File: config.mk
export PLATFORM = ihp-sg13g2
export DESIGN_NAME = fft16_bf_scheduler
export DESIGN_NICKNAME = d
export VERILOG_FILES = /design/src/rtl/fft16_pkg.sv /design/src/rtl/fft16_addr_gen.sv /design/src/rtl/fft16_bf_scheduler.sv
export SDC_FILE = /design/constraint.sdc
export NUM_CORES = 1
export LEC_CHECK = 0
export BUFFER_PORTS_ARGS = -buffer_cell sg13g2_buf_1
export CAP_MARGIN = 20
export CORE_MARGIN = 35
export CORE_UTILIZATION = 25
export DETAILED_ROUTE_END_ITERATION = 12
export GPL_ROUTABILITY_DRIVEN = 0
export SYNTH_ARGS = -nofsm -noshare
export SYNTH_HDL_FRONTEND = slang
export SYNTH_SLANG_ARGS = --single-unit
File: constraint.sdc
create_clock -name i_clk -period 1.9 [get_ports i_clk]
set_clock_uncertainty 0.15 [all_clocks]
set_input_delay 0.285 -clock i_clk [delete_from_list [all_inputs] [get_ports i_clk]]
set_output_delay 0.285 -clock i_clk [all_outputs]
set_load 0.02 [all_outputs]
File: src/rtl/fft16_pkg.sv
// Shared constants and FSM encoding for the 16-point FFT
// butterfly scheduler.
package fft16_pkg;

   localparam int N       = 16;
   localparam int LOG2N   = 4;
   localparam int ADDR_W  = 4;
   localparam int TW_W    = 3;
   localparam int TIMEOUT = 63;

   typedef enum logic [2:0] {
      S_IDLE,
      S_ISSUE,
      S_WAIT,
      S_WRITE,
      S_FINISH
   } state_t;

endpackage

File: src/rtl/fft16_addr_gen.sv
// In-place radix-2 DIT address and twiddle generation
// for stage s, butterfly k.
module fft16_addr_gen
   import fft16_pkg::*;
(
   input  logic [1:0]        stage,
   input  logic [2:0]        bf,
   output logic [ADDR_W-1:0] addr0,
   output logic [ADDR_W-1:0] addr1,
   output logic [TW_W-1:0]   tw
);

   logic [ADDR_W-1:0] kx;
   logic [ADDR_W-1:0] span;
   logic [ADDR_W-1:0] hi;
   logic [TW_W-1:0]   lo;

   always_comb begin
      kx    = {1'b0, bf};
      span  = ADDR_W'(1) << stage;
      lo    = bf & TW_W'(span - 1'b1);
      // group base: drop the low s bits of k, leave a gap bit for the span
      hi    = (kx >> stage) << ({1'b0, stage} + 3'd1);
      addr0 = hi | {1'b0, lo};
      addr1 = addr0 + span;
      tw    = lo << (2'd3 - stage);
   end

endmodule

File: src/rtl/fft16_bf_scheduler.sv
// Steps one shared radix-2 butterfly through the 4x8
// operations of an in-place 16-point DIT FFT.
module fft16_bf_scheduler #(
   parameter int ADDR_W  = fft16_pkg::ADDR_W,
   parameter int TW_W    = fft16_pkg::TW_W,
   parameter int TIMEOUT = fft16_pkg::TIMEOUT
) (
   input  logic              i_clk,
   input  logic              i_rst,
   input  logic              i_start,
   output logic              o_busy,
   output logic              o_done,
   output logic              o_err,
   output logic [1:0]        o_stage,
   output logic [ADDR_W-1:0] o_rd_addr0,
   output logic [ADDR_W-1:0] o_rd_addr1,
   output logic [TW_W-1:0]   o_tw_idx,
   output logic              o_bf_start,
   input  logic              i_bf_done,
   output logic              o_wr_en,
   output logic [ADDR_W-1:0] o_wr_addr0,
   output logic [ADDR_W-1:0] o_wr_addr1
);

   import fft16_pkg::*;

   localparam int CNT_W = $clog2(TIMEOUT + 1);

   state_t            state;
   state_t            state_nxt;
   logic [1:0]        s;
   logic [1:0]        s_nxt;
   logic [2:0]        k;
   logic [2:0]        k_nxt;
   logic [CNT_W-1:0]  cnt;
   logic              done_q;
   logic              bf_edge;
   logic              tmo;
   logic              err;
   logic [ADDR_W-1:0] a0_d;
   logic [ADDR_W-1:0] a1_d;
   logic [TW_W-1:0]   tw_d;
   logic [ADDR_W-1:0] a0_q;
   logic [ADDR_W-1:0] a1_q;
   logic [TW_W-1:0]   tw_q;

   assign bf_edge = i_bf_done & ~done_q;
   assign tmo     = (cnt == CNT_W'(TIMEOUT - 1));

   always_ff @(posedge i_clk or posedge i_rst) begin
      if (i_rst) state <= S_IDLE;
      else       state <= state_nxt;
   end

   always_comb begin
      state_nxt = state;
      unique case (state)
         S_IDLE:   if (i_start) state_nxt = S_ISSUE;
         S_ISSUE:  state_nxt = S_WAIT;
         S_WAIT: begin
            if (bf_edge)  state_nxt = S_WRITE;
            else if (tmo) state_nxt = S_IDLE;
         end
         S_WRITE: begin
            if (k == 3'd7 && s == 2'd3) state_nxt = S_FINISH;
            else                        state_nxt = S_ISSUE;
         end
         S_FINISH: state_nxt = S_IDLE;
         default:  state_nxt = S_IDLE;
      endcase
   end

   always_comb begin
      o_bf_start = 1'b0;
      o_wr_en    = 1'b0;
      o_done     = 1'b0;
      o_busy     = 1'b1;
      unique case (state)
         S_IDLE:   o_busy     = 1'b0;
         S_ISSUE:  o_bf_start = 1'b1;
         S_WAIT:   o_busy     = 1'b1;
         S_WRITE:  o_wr_en    = 1'b1;
         S_FINISH: o_done     = 1'b1;
         default:  o_busy     = 1'b0;
      endcase
   end

   always_comb begin
      s_nxt = s;
      k_nxt = k;
      if (state == S_IDLE && i_start) begin
         s_nxt = 2'd0;
         k_nxt = 3'd0;
      end else if (state == S_WRITE) begin
         if (k == 3'd7) begin
            k_nxt = 3'd0;
            if (s != 2'd3) s_nxt = s + 2'd1;
         end else begin
            k_nxt = k + 3'd1;
         end
      end
   end

   // addresses are computed for the op about to issue, then held
   fft16_addr_gen u_addr_gen (
      .stage (s_nxt),
      .bf    (k_nxt),
      .addr0 (a0_d),
      .addr1 (a1_d),
      .tw    (tw_d)
   );

   always_ff @(posedge i_clk or posedge i_rst) begin
      if (i_rst) begin
         s      <= '0;
         k      <= '0;
         cnt    <= '0;
         done_q <= 1'b0;
         err    <= 1'b0;
         a0_q   <= '0;
         a1_q   <= '0;
         tw_q   <= '0;
      end else begin
         done_q <= i_bf_done;
         s      <= s_nxt;
         k      <= k_nxt;
         if (state_nxt == S_ISSUE) begin
            a0_q <= a0_d;
            a1_q <= a1_d;
            tw_q <= tw_d;
         end
         if (state == S_ISSUE)
            cnt <= '0;
         else if (state == S_WAIT && !bf_edge && !tmo)
            cnt <= cnt + 1'b1;
         if (state == S_IDLE && i_start)
            err <= 1'b0;
         else if (state == S_WAIT && !bf_edge && tmo)
            err <= 1'b1;
      end
   end

   assign o_err      = err;
   assign o_stage    = s;
   assign o_rd_addr0 = a0_q;
   assign o_rd_addr1 = a1_q;
   assign o_tw_idx   = tw_q;
   assign o_wr_addr0 = a0_q;
   assign o_wr_addr1 = a1_q;

endmodule

Yosys cells after proc, flatten, opt, wreduce, memory -nomap -nowiden
Index checks and enable logic that the tools add are counted.
{"block": "totals", "register_bits": 27, "in_bits": 4, "output_inout_bits": 26, "wordCells": 64}
{"block": "classes", "add_sub_neg": 7, "n_eq_ne": 9, "n_shift": 4, "mux": 20, "bitwise_logic": 4, "reduce_logical": 11}
{"operator": "3-bit 2-to-1 mux", "n": 7}
{"operator": "6-bit 2-to-1 mux", "n": 2}
{"operator": "3-bit one-hot mux with 4 select lines", "n": 1}
{"operator": "2-bit 2-to-1 mux", "n": 4}
{"operator": "6-bit by 1-bit adder with 6-bit output, second input constant", "n": 1}
{"operator": "3-bit by 1-bit == test with 1-bit output, second input constant", "n": 2}
{"operator": "3-bit by 2-bit == test with 1-bit output, second input constant", "n": 2}
{"operator": "3-bit == test, second input constant", "n": 2}
{"operator": "6-bit == test, second input constant", "n": 1}
{"operator": "1-bit 2-to-1 mux", "n": 6}
{"operator": "1-bit logical AND", "n": 5}
{"operator": "4-bit adder", "n": 1}
{"operator": "4-bit by 3-bit OR with 4-bit output", "n": 1}
{"operator": "2-bit nonzero test", "n": 2}
{"operator": "4-bit OR reduction", "n": 1}
{"operator": "1-bit by 2-bit left shift with 4-bit output, first input constant", "n": 1}
{"operator": "4-bit by 3-bit left shift with 4-bit output", "n": 1}
{"operator": "3-bit by 2-bit >> shifter with 4-bit output", "n": 1}
{"operator": "2-bit by 1-bit adder with 3-bit output, second input constant", "n": 1}
{"operator": "3-bit by 1-bit adder with 3-bit output, second input constant", "n": 1}
{"operator": "3-bit AND", "n": 1}
{"operator": "3-bit logical NOT", "n": 1}
{"operator": "3-bit by 2-bit left shift with 3-bit output", "n": 1}
{"operator": "3-bit by 1-bit subtractor with 3-bit output, second input constant", "n": 1}
{"operator": "7 further kinds", "n": 8}

Longest topological paths before layout
Gate-level depths: netlist of run 1.
{"block": "depth", "depth_word": 10, "ltp_mapped": 8, "mapped_depth_nobuf": 7}

Modules after synthesis
Synthesis of run 1 repeated with hierarchy kept, for this count alone.
{"block": "unflattened", "cells_unflattened": 140, "hier_area_um2": 2561.9}
{"mod": "fft16_bf_scheduler", "n_inst": 1, "cells_each": 118, "area_each_um2": 2309.7, "seq_area_each_um2": 1322.7}
{"mod": "fft16_addr_gen", "n_inst": 1, "cells_each": 22, "area_each_um2": 252.2, "seq_area_each_um2": 0.0}

Least setup slack after synthesis of run 1
No wires, ideal clock.
{"block": "synth_path", "kind": "reg2reg", "startpoint": "reg state[0]", "endpoint": "reg tw_q[1], in the netlist o_tw_idx[1]", "setup_time_ps": 119, "arrival_time_ps": 1084, "t_required_ps": 1631, "path_slack_ps": 547, "path_stages_with_launch": 7, "n_path_buf": 1, "period_less_slack_ps": 1353, "path_cell_list": "dfrbpq_1 -> buf_16 -> nor2b_2 -> nand4_1 -> a221oi_1 -> mux2_1 -> a21o_1"}
{"block": "synth_via", "elab_chain_len": 7, "elab_cells_between_ends": 19, "cone_classes": "2 x add/sub; 4 x eq/ne; 2 x shift; 8 x mux; 1 x bitwise; 2 x reduce/logical"}
{"item": "from (decl)", "line": "fft16_bf_scheduler.sv:29", "source": "state_t state;"}
{"item": "from (signal assigned)", "line": "fft16_bf_scheduler.sv:52", "source": "else state <= state_nxt;"}
{"item": "3-bit by 2-bit == test with 1-bit output / 3-bit logical NOT (equally long branches)", "line": "fft16_bf_scheduler.sv:94, fft16_bf_scheduler.sv:91"}
{"item": "2-bit 2-to-1 mux / 1-bit logical AND (equally long branches)", "line": "fft16_bf_scheduler.sv:94, fft16_bf_scheduler.sv:91"}
{"item": "2-bit 2-to-1 mux (*)", "line": "fft16_bf_scheduler.sv:91", "source": "if (state == S_IDLE && i_start) begin"}
{"item": "net s_nxt[0]", "line": "fft16_bf_scheduler.sv:32", "source": "logic [1:0] s_nxt;"}
{"item": "1-bit by 2-bit left shift with 4-bit output", "line": "fft16_addr_gen.sv:20", "source": "span = ADDR_W'(1) << stage;"}
{"item": "3-bit by 1-bit subtractor with 3-bit output", "line": "fft16_addr_gen.sv:21", "source": "lo = bf & TW_W'(span - 1'b1);"}
{"item": "3-bit AND", "line": "fft16_addr_gen.sv:21"}
{"item": "3-bit by 2-bit left shift with 3-bit output (*)", "line": "fft16_addr_gen.sv:26", "source": "tw = lo << (2'd3 - stage);"}
{"item": "to (signal assigned)", "line": "fft16_bf_scheduler.sv:130", "source": "tw_q <= tw_d;"}
{"item": "to (decl)", "line": "fft16_bf_scheduler.sv:45", "source": "logic [TW_W-1:0] tw_q;"}
Mark *: on every way through the listed nets, which the timed path passes. The rest lies on a longest branch.
A chain may end at the register's enable or synchronous reset.

Worst setup path in the final report of run 1
{"block": "layout_path", "startpoint": "reg state[2]", "endpoint": "reg a0_q[1], in the netlist o_rd_addr0[1]"}
{"block": "layout_via", "elab_chain_len": 7, "elab_cells_between_ends": 21, "cone_classes": "2 x add/sub; 4 x eq/ne; 3 x shift; 8 x mux; 2 x bitwise; 2 x reduce/logical"}
{"item": "3-bit by 2-bit == test with 1-bit output / 3-bit logical NOT (equally long branches)", "line": "fft16_bf_scheduler.sv:57, fft16_bf_scheduler.sv:94, fft16_bf_scheduler.sv:91"}
{"item": "2-bit 2-to-1 mux / 1-bit logical AND (equally long branches)", "line": "fft16_bf_scheduler.sv:94, fft16_bf_scheduler.sv:91"}
{"item": "2-bit 2-to-1 mux", "line": "fft16_bf_scheduler.sv:91"}
{"item": "1-bit by 2-bit left shift with 4-bit output", "line": "fft16_addr_gen.sv:20"}
{"item": "3-bit by 1-bit subtractor with 3-bit output", "line": "fft16_addr_gen.sv:21"}
{"item": "3-bit AND", "line": "fft16_addr_gen.sv:21"}
{"item": "4-bit by 3-bit OR with 4-bit output", "line": "fft16_addr_gen.sv:24", "source": "addr0 = hi | {1'b0, lo};"}
{"item": "to (signal assigned)", "line": "fft16_bf_scheduler.sv:120", "source": "a0_q <= '0;"}
{"item": "to (signal assigned)", "line": "fft16_bf_scheduler.sv:128", "source": "a0_q <= a0_d;"}
{"item": "to (decl)", "line": "fft16_bf_scheduler.sv:43", "source": "logic [ADDR_W-1:0] a0_q;"}
Parallel ways exist; a longest one is shown, timed or not.

==> summary.txt, run 1 <==
Final layout
  • Filler instances: 780
  • Net count, final: 218
  • Syn-to-layout area delta: 3.88%
  • N_diodes: 0
  • Ratio of cells with drive above 1 in the final layout: 5.16%

Worst setup path
  • Worst-path cell chain: nand3b_1 > inv_1 > a21oi_1 > buf_1 > buf_1 > o21ai_1
  • CP required: 1820 ps
  • Startpoint types: register
  • Crit path capture type: register
  • CP Max Fanout: 8
  • CP Data Arrival Time: 1430 ps
  • Cell at the slowest stage of the critical path: dfrbpq_1
  • CP max stage delay: 260 ps
  • Crit path kind: register to register
  • R2R Setup Slk: 390 ps
  • Most used cell, CP: buf_1
  • Largest delay share family, worst path: buffers and inverters
  • Critical path buffers and inverters: 3

Power and ir drop
  • Logic pwr share: 33.4%
  • Pint: 0.00126 W
  • Max VDD drop: 4000 µV
  • NetSw: 0.000620 W
  • Sequential share of power: 54.9%
  • Switching Share: 32.9%
  • Power density cells: 626 nW/µm²
  • Clk pwr share: 11.7%
  • LEAKAGE: 500 nW

Floorplanning
  • Die Ht: 178 µm
  • I/O Pins: 30
  • N_taps: 0
  • Core Region: 11000 µm²
  • Die Wd: 178 µm
  • Std-Cell Rows: 27
  • Die ar.: 31600 µm²
  • Starting Density: 26.4%

Route
  • Metal3 WL post-DR: 2890 µm
  • Via count: 1291
  • Routed wire length: 5780 µm
  • Via density: 6.06
  • Pre-antenna DRT Iters: 4
  • Drt initial violations: 38
  • Wire length on Metal4: 52 µm
  • DRC viols: 0
  • Routed len/inst: 27.1 µm
  • Routed Antenna Nets: 0
  • Metal2 Routed Length: 2840 µm

STA
  • Part of the cycle the worst path needs: 79.5%
  • RSZ-0062 raised after global routing: no
  • Final worst path period need: 1510 ps
  • Final hold violation count: 0
  • Worst Tran Pin Value: 369 ps
  • # setup viols final: 0
  • Max Transition Viols Final: 0
  • Max Clk Rate: 0.662 GHz
  • Final TNS setup: 0 ps
  • Slew headroom: 85.3%
  • Slack of the critical path: 390 ps
  • Worst hold margin: 27.3 ps
  • Pins over their fanout limit: 0

Clock tree
  • Worst skew pair latency: 200 ps
  • Clock transition at path regs: 50 ps
  • Num Clock Sinks: 27
  • TritonCTS clock tree: built
  • Post-CTS resize count: 0
  • CTS Root Cell: buf_4
  • Setup Buffers After CTS: 0
  • Clock buffer depth: 2
  • Hold buffers post-CTS: 0
  • H-tree lvl count: 2
  • Num CTS Buffers: 5

Global route
  • Global-route wire length before repair: 8700 µm
  • Largest net degree at the start of global routing: 9
  • Metal4 Track Usage GR: 0%
  • GRT Util Overall: 2.51%
  • Vias in the first global route: 1345
  • Initial antenna violation count: 0
  • Overflow after GRT: 0
  • GR peak layer: Metal2
  • Grt Metal2 use: 5.78%
  • Metal3 GRT Util: 4.41%

Synth
  • Unique masters post-synth: 32
  • Synthesis Warnings: 1
  • Synth Area per Inst: 15.8 µm²
  • Main synth FF type: dfrbpq_1
  • Syn_nets: 187
  • Cell count after synthesis: 183
  • Synthesized flop and latch total: 27
  • Sequential cell area fraction in the yosys report: 45.7%
  • Mapped Area: 2900 µm²

Hold path
  • Type of the most critical hold path: input pin to register

Run
  • Max Cap Viol: 0

Placement
  • Port bufs: 29
  • DP HPWL: 4670 µm
  • Place WS: 409 ps

Outcome
  • Outcome: completed
[registers in the layout, indices dropped and copies added (netlist names)]
register and count:
cnt 6, state 3, k 3, o_tw_idx 3, o_stage 2, done_q 1
o_rd_addr1 4, o_rd_addr0 4, o_err 1
[metrics by stage]
stage | utilization [%] | instance area (µm²) | cells | total power (W)
3_3_place_gp | 26.7 | 2930 | 207 | 0.00168
6_report | 27.4 | 3010 | 213 | 0.00188
3_5_place_dp | 26.7 | 2930 | 207 | 0.00169
4_1_cts | 27.4 | 3010 | 213 | 0.00190
5_1_grt | 27.4 | 3010 | 213 | 0.00200
2_1_floorplan | - | 2900 | 183 | 0.00158
[power groups by stage]
stage	clock network (W)	registers [W]	logic, W
6_report	0.000220	0.00103	0.000630
5_1_grt	0.000243	0.00105	0.000702
4_1_cts	0.000225	0.00104	0.000642
3_5_place_dp	0	0.00105	0.000639
3_3_place_gp	0	0.00104	0.000634
2_1_floorplan	0	0.00105	0.000525
[per-layer routing]
metal | vias up | part of all wire (%)
Metal5 | - | 0
Metal4 | 0 | 0.90
Metal3 | 17 | 50
Metal2 | 584 | 49
Metal1 | 690 | -
[cell usage after synthesis, drive strengths merged (2+ instances only)]
cell type	number	area share, %
a21o	2	0.88
a21oi	11	3.4
a221oi	2	1.0
a22oi	6	2.2
and2	6	1.9
buf	19	9.6
dfrbpq	27	46
inv	13	2.4
mux2	3	1.9
nand2	14	3.5
nand2b	8	2.7
nand3	7	2.2
nand3b	3	1.3
nand4	5	1.9
nor2	17	4.4
nor2b	6	2.0
nor4	2	1.1
o21ai	19	5.9
or2	2	0.69
xnor2	2	1.0
xor2	5	2.5
[path summary, 6_finish.rpt]
path	depth (start not counted)	end	start
max reg2reg	6	o_rd_addr0[1]	state[2]
min in group asynchronous	2	k[0]	i_rst
min	1	done_q	i_bf_done
min reg2reg	2	o_tw_idx[0]	o_tw_idx[0]
max	6	o_rd_addr0[1]	state[2]
max in group asynchronous	4	o_tw_idx[1]	i_rst
[placed cells by master, fill, tap and decap left out, types with 3 or more instances in the layout]
cell       n
nand2b_1   7
nor2b_1    5
o21ai_1   19
nand3_1    7
a22oi_1    6
buf_4      5
dfrbpq_1  27
nand3b_1   3
and2_1     6
buf_1     42
nand2_1   14
nand4_1    5
xor2_1     5
mux2_1     3
inv_1     14
nor2_1    16
a21oi_1   11
[area by class of cell]
class | count | area, µm² | area share (%)
clock inverter | 1 | 5.44 | 0.181
timing repair buffer | 43 | 314 | 10.4
inverter | 13 | 70.8 | 2.35
clock buffer | 5 | 72.6 | 2.41
multi-input combinational | 124 | 1220 | 40.7
sequential | 27 | 1320 | 43.9
[cell families after synthesis]
family	after synthesis	share of synthesized area, %
compound gates	40	13.5
flops	27	45.7
xor+xnor	7	3.51
mux	3	1.88
simple gates	74	23.4
buf+inv	32	12.1
[worst register-to-register path: stages (launching register included)]
cell      delay, ps
dfrbpq_1        260
nand3b_1        250
inv_1           180
a21oi_1         160
buf_1           140
buf_1           130
o21ai_1         100
(Power assumes the default switching activity.)
==> run 2: changes to the inputs <==
==> constraint.sdc (replaced) <==
create_clock -name i_clk -period 1.45 [get_ports i_clk]
set_clock_uncertainty 0.15 [all_clocks]
set_input_delay 0.2175 -clock i_clk [delete_from_list [all_inputs] [get_ports i_clk]]
set_output_delay 0.2175 -clock i_clk [all_outputs]
set_load 0.02 [all_outputs]
==> summary.txt, run 2 (synthesized netlist as in run 1, its figures left out) <==
Outcome
  • Outcome: completed

STA
  • # setup viols final: 0
  • Worst Tran Pin Value: 306 ps
  • Slew headroom: 87.8%
  • Final worst path period need: 1340 ps
  • Part of the cycle the worst path needs: 92.6%
  • Final TNS setup: 0 ps
  • Final hold violation count: 0
  • RSZ-0062 raised after global routing: no
  • Pins over their fanout limit: 0
  • Max Transition Viols Final: 0
  • Max Clk Rate: 0.745 GHz

Hold path
  • Type of the most critical hold path: register to register
  • Hold Path Stages: 2
  • HP Start: o_err

Clock tree
  • Num Clock Sinks: 27
  • Worst skew pair latency: 190 ps
  • Num CTS Buffers: 5
  • Setup Buffers After CTS: 0
  • H-tree lvl count: 2
  • Clock transition at path regs: 50 ps
  • TritonCTS clock tree: built
  • Clock buffer depth: 2
  • CTS Root Cell: buf_4

Worst setup path
  • Crit path capture type: register
  • Worst R2R Path Depth: 5
  • CP required: 1390 ps
  • Worst-path cell chain: nor2b_2 > nand4_1 > a221oi_1 > mux2_1 > a21o_1
  • CP Max Fanout: 4
  • Cell at the slowest stage of the critical path: a221oi_1
  • Crit path launch: state[0]
  • Reg-to-Reg Start: state[0]
  • R2R Setup Slk: 110 ps
  • CP max stage delay: 240 ps
  • Startpoint types: register
  • Crit path kind: register to register
  • CP Data Arrival Time: 1280 ps

Placement
  • Port bufs: 29
  • DP HPWL: 4680 µm

Final layout
  • FF+latch area: 1330 µm²
  • Multi-input gate area: 1220 µm²
  • Filler instances: 781
  • N_diodes: 0
  • Net count, final: 225
  • Commonest non-fill, non-tap cell in the layout: buf_1
  • Ratio of cells with drive above 1 in the final layout: 7.27%
  • Register with the most flip-flops: cnt
  • Most frequent cells in the layout: buf_1 (46), dfrbpq_1 (25), o21ai_1 (19)
  • Syn-to-layout area delta: 6.26%
  • Max reg flops: 6

Power and ir drop
  • Power Total: 0.00252 W
  • Power density cells: 817 nW/µm²
  • Max VDD drop: 5410 µV
  • LEAKAGE: 498 nW

Floorplanning
  • Die Ht: 178 µm
  • I/O Pins: 30
  • N_taps: 0
  • Die ar.: 31600 µm²
  • Std-Cell Rows: 27
  • Die Wd: 178 µm
  • Starting Density: 26.4%
  • Core Region: 11000 µm²

Route
  • Routed len/inst: 26.5 µm
  • Drt initial violations: 43
  • Metal3 WL post-DR: 2800 µm
  • Metal2 Routed Length: 2900 µm
  • DRC viols: 0
  • Routed Antenna Nets: 0
  • Via density: 5.95
  • Via count: 1310
  • Wire length on Metal4: 126 µm
  • Routed wire length: 5830 µm
  • Pre-antenna DRT Iters: 4

Global route
  • Largest net degree at the start of global routing: 9
  • Initial antenna violation count: 0
  • Overflow after GRT: 0
  • Vias in the first global route: 1389
  • GRT Util Overall: 2.52%
  • Global-route wire length before repair: 8820 µm

Run
  • Max Cap Viol: 0
## run 2: cell types whose count changed in the layout (fill, tap and decap cells not counted), sizes merged
cell | previous run | this run
buf | 48 | 54
dlygate4sd3 | 0 | 1
## run 2: layer usage
layer	track usage, %	share of wire [%]	vias to the layer above
Metal5	0	0	-
Metal4	0	2.2	0
Metal3	4.36	48	25
Metal2	5.85	50	580
Metal1	-	-	705
## run 2: layout make-up
class | instances | share of cell area (%)
multi-input combinational | 124 | 39.8
inverter | 13 | 2.36
clock buffer | 5 | 2.36
clock inverter | 1 | 0.177
timing repair buffer | 50 | 12.3
sequential | 27 | 43.1
## run 2: timing repair
item,4_1_cts,5_1_grt
endpoints found under the hold margin,1,0
resized for setup,0,4
endpoints found under the setup margin,0,5
hold buffers,1,0
## run 2: metrics by stage
stage | worst slack, ps | instance area [µm²] | hold WS [ps] | std cells | util (%)
6_report | 108 | 3080 | 139 | 220 | 28.1
5_1_grt | 23.8 | 3080 | 154 | 220 | 28.1
4_1_cts | 80.4 | 3070 | 141 | 220 | 28.0
3_5_place_dp | 100 | 2980 | 127 | 213 | 27.1
3_3_place_gp | 91.9 | 2980 | 125 | 213 | 27.1
2_1_floorplan | 96.9 | 2900 | 99.7 | 183 | -
## run 2: worst max-delay path: cells and delay by family (launching register included)
family           cells  cell delay, ps
AO/OA/AOI/OAI        2             360
flip-flops           1             210
AND/OR/NAND/NOR      2             300
multiplexers         1             210
## run 2: final timing paths
check / endpoint
worst max-delay path: o_tw_idx[1]
worst min-delay path: o_err
worst max register to register: o_tw_idx[1]
worst min register to register: o_err
max in group asynchronous: k[2]
min in group asynchronous: o_rd_addr0[1]
## run 2: power by group
part	internal [W]	switching, W
clock network	0.000130	0.000157
logic	0.000307	0.000572
registers	0.00125	0.000100
==> run 3: changes to the inputs <==
--- a/config.mk
+++ b/config.mk
@@ -7,10 +7,15 @@
 export LEC_CHECK = 0
 export BUFFER_PORTS_ARGS = -buffer_cell sg13g2_buf_1
 export CAP_MARGIN = 20
+export CELL_PAD_IN_SITES_DETAIL_PLACEMENT = 1
+export CELL_PAD_IN_SITES_GLOBAL_PLACEMENT = 1
 export CORE_MARGIN = 35
 export CORE_UTILIZATION = 25
+export CTS_CLUSTER_DIAMETER = 200
 export DETAILED_ROUTE_END_ITERATION = 12
 export GPL_ROUTABILITY_DRIVEN = 0
+export HOLD_SLACK_MARGIN = 0.03
+export PLACE_DENSITY_LB_ADDON = 0.1
 export SYNTH_ARGS = -nofsm -noshare
 export SYNTH_HDL_FRONTEND = slang
 export SYNTH_SLANG_ARGS = --single-unit
==> summary.txt, run 3 (synthesized netlist as in run 1, its figures left out) <==
Outcome
  • Outcome: completed

Worst setup path
  • Crit path capture type: register
  • Crit path kind: register to register
  • CP required: 1390 ps
  • CP Data Arrival Time: 1320 ps
  • Startpoint types: register
  • CP Max Fanout: 8

Clock tree
  • TritonCTS clock tree: built
  • H-tree lvl count: 2
  • CTS Root Cell: buf_4
  • Clock buffer depth: 2
  • Num Clock Sinks: 27
  • Worst skew pair latency: 200 ps
  • Clock transition at path regs: 50 ps
  • Num CTS Buffers: 5

Final layout
  • Net count, final: 235
  • Most frequent cells in the layout: buf_1 (55), dfrbpq_1 (27), o21ai_1 (19)
  • Ratio of cells with drive above 1 in the final layout: 6.96%
  • Filler instances: 830
  • Syn-to-layout area delta: 9.52%
  • Non-filler instance count after layout: 230
  • Register with the most flip-flops: cnt
  • Multi-input gate area: 1240 µm²
  • Max reg flops: 6
  • Commonest non-fill, non-tap cell in the layout: buf_1
  • FF+latch area: 1320 µm²
  • Post-route core utilization: 28.9%
  • N_diodes: 0

STA
  • Part of the cycle the worst path needs: 95.7%
  • Slew headroom: 88.9%
  • Final TNS setup: 0 ps
  • RSZ-0062 raised after global routing: no
  • Max Clk Rate: 0.721 GHz
  • Final worst path period need: 1390 ps
  • Worst Tran Pin Value: 278 ps
  • Max Transition Viols Final: 0
  • Pins over their fanout limit: 0
  • Slack of the critical path: 62.5 ps
  • # setup viols final: 0
  • Final hold violation count: 0
  • Worst hold margin: 142 ps

Power and ir drop
  • Sequential share of power: 52.2%
  • Max VDD drop: 4570 µV
  • NetSw: 0.000864 W
  • Clk pwr share: 11.7%
  • Logic pwr share: 36.1%
  • Switching Share: 33.4%
  • LEAKAGE: 477 nW
  • Power density cells: 816 nW/µm²
  • Pint: 0.00172 W

Global route
  • Vias in the first global route: 1484
  • Global-route wire length before repair: 10200 µm
  • Largest net degree at the start of global routing: 9
  • GRT Util Overall: 2.88%
  • Overflow after GRT: 0
  • Initial antenna violation count: 0

Route
  • Via count: 1358
  • Pre-antenna DRT Iters: 4
  • Routed wire length: 6690 µm
  • Routed Antenna Nets: 0
  • Wire length on Metal4: 19 µm
  • Metal3 WL post-DR: 2970 µm
  • Via density: 5.90
  • DRC viols: 0
  • Drt initial violations: 49
  • Routed len/inst: 29.1 µm
  • Metal2 Routed Length: 3700 µm

Floorplanning
  • Core Region: 11000 µm²
  • Starting Density: 26.4%
  • Die Ht: 178 µm
  • N_taps: 0
  • Std-Cell Rows: 27
  • Die ar.: 31600 µm²
  • I/O Pins: 30
  • Die Wd: 178 µm

Placement
  • DP HPWL: 5500 µm
  • Placed Instances: 222
  • Place WS: 85.5 ps
  • Port bufs: 29

Hold path
  • Type of the most critical hold path: register to register

Run
  • Max Cap Viol: 0
[run 3: cell count changes in the layout (fill, tap and decap cells not counted)]
cell      change
a21oi_1       -2
a21oi_2       +2
buf_1         +9
buf_8         +1
dfrbpq_1      +2
dfrbpq_2      -2
inv_1         +1
inv_2         -1
[run 3: area by class of cell]
cell class	instances	share of cell area [%]
clock buffers	5	2.29
repair buffers	60	14.7
clock inverters	1	0.172
multi-input cells	124	38.9
inverters	13	2.23
flip-flops and latches	27	41.7
[run 3: through the flow]
| step | area, µm² | total power (W) |
|---|---|---|
| floorplan | 2900 | 0.00207 |
| global placement | 3060 | 0.00231 |
| detailed placement | 3060 | 0.00232 |
| CTS | 3160 | 0.00263 |
| global route | 3170 | 0.00276 |
| finish | 3170 | 0.00259 |
[run 3: final timing paths]
check	endpoint	slack [ps]	cells after the start	from
max	o_tw_idx[1]	60	5	k[1]
min	o_err	140	2	o_err
max reg2reg	o_tw_idx[1]	60	5	k[1]
max in group asynchronous	o_stage[0]	640	3	i_rst
min reg2reg	o_err	140	2	o_err
min in group asynchronous	o_rd_addr1[0]	180	2	i_rst
[run 3: worst max-delay path, cell delays in order, from the launching register on]
cell	delay, ps
dfrbpq_1	270
and2_1	160
nand4_1	170
a221oi_1	220
mux2_1	200
a21o_1	120
[run 3: routing by layer]
layer   GRT usage (%)  share of wire, %
Metal2           7.18                55
Metal3           4.62                44
Metal4              0              0.28
Metal5              0                 0
[run 3: power by group through the flow]
stage,clock network (W),registers [W],logic [W]
detailed placement,0,0.00137,0.000955
global placement,0,0.00136,0.000950
CTS,0.000316,0.00135,0.000964
global route,0.000343,0.00137,0.00105
floorplan,0,0.00138,0.000687
finish,0.000303,0.00135,0.000935
[run 3: repair_timing]
item / CTS / global route
endpoints found under the hold margin: 1 / 0
gates resized for setup: 0 / 2
pin swaps: 1 / 1
setup buffers: 1 / 0
setup endpoints to repair: 1 / 2
hold buffers: 1 / 0
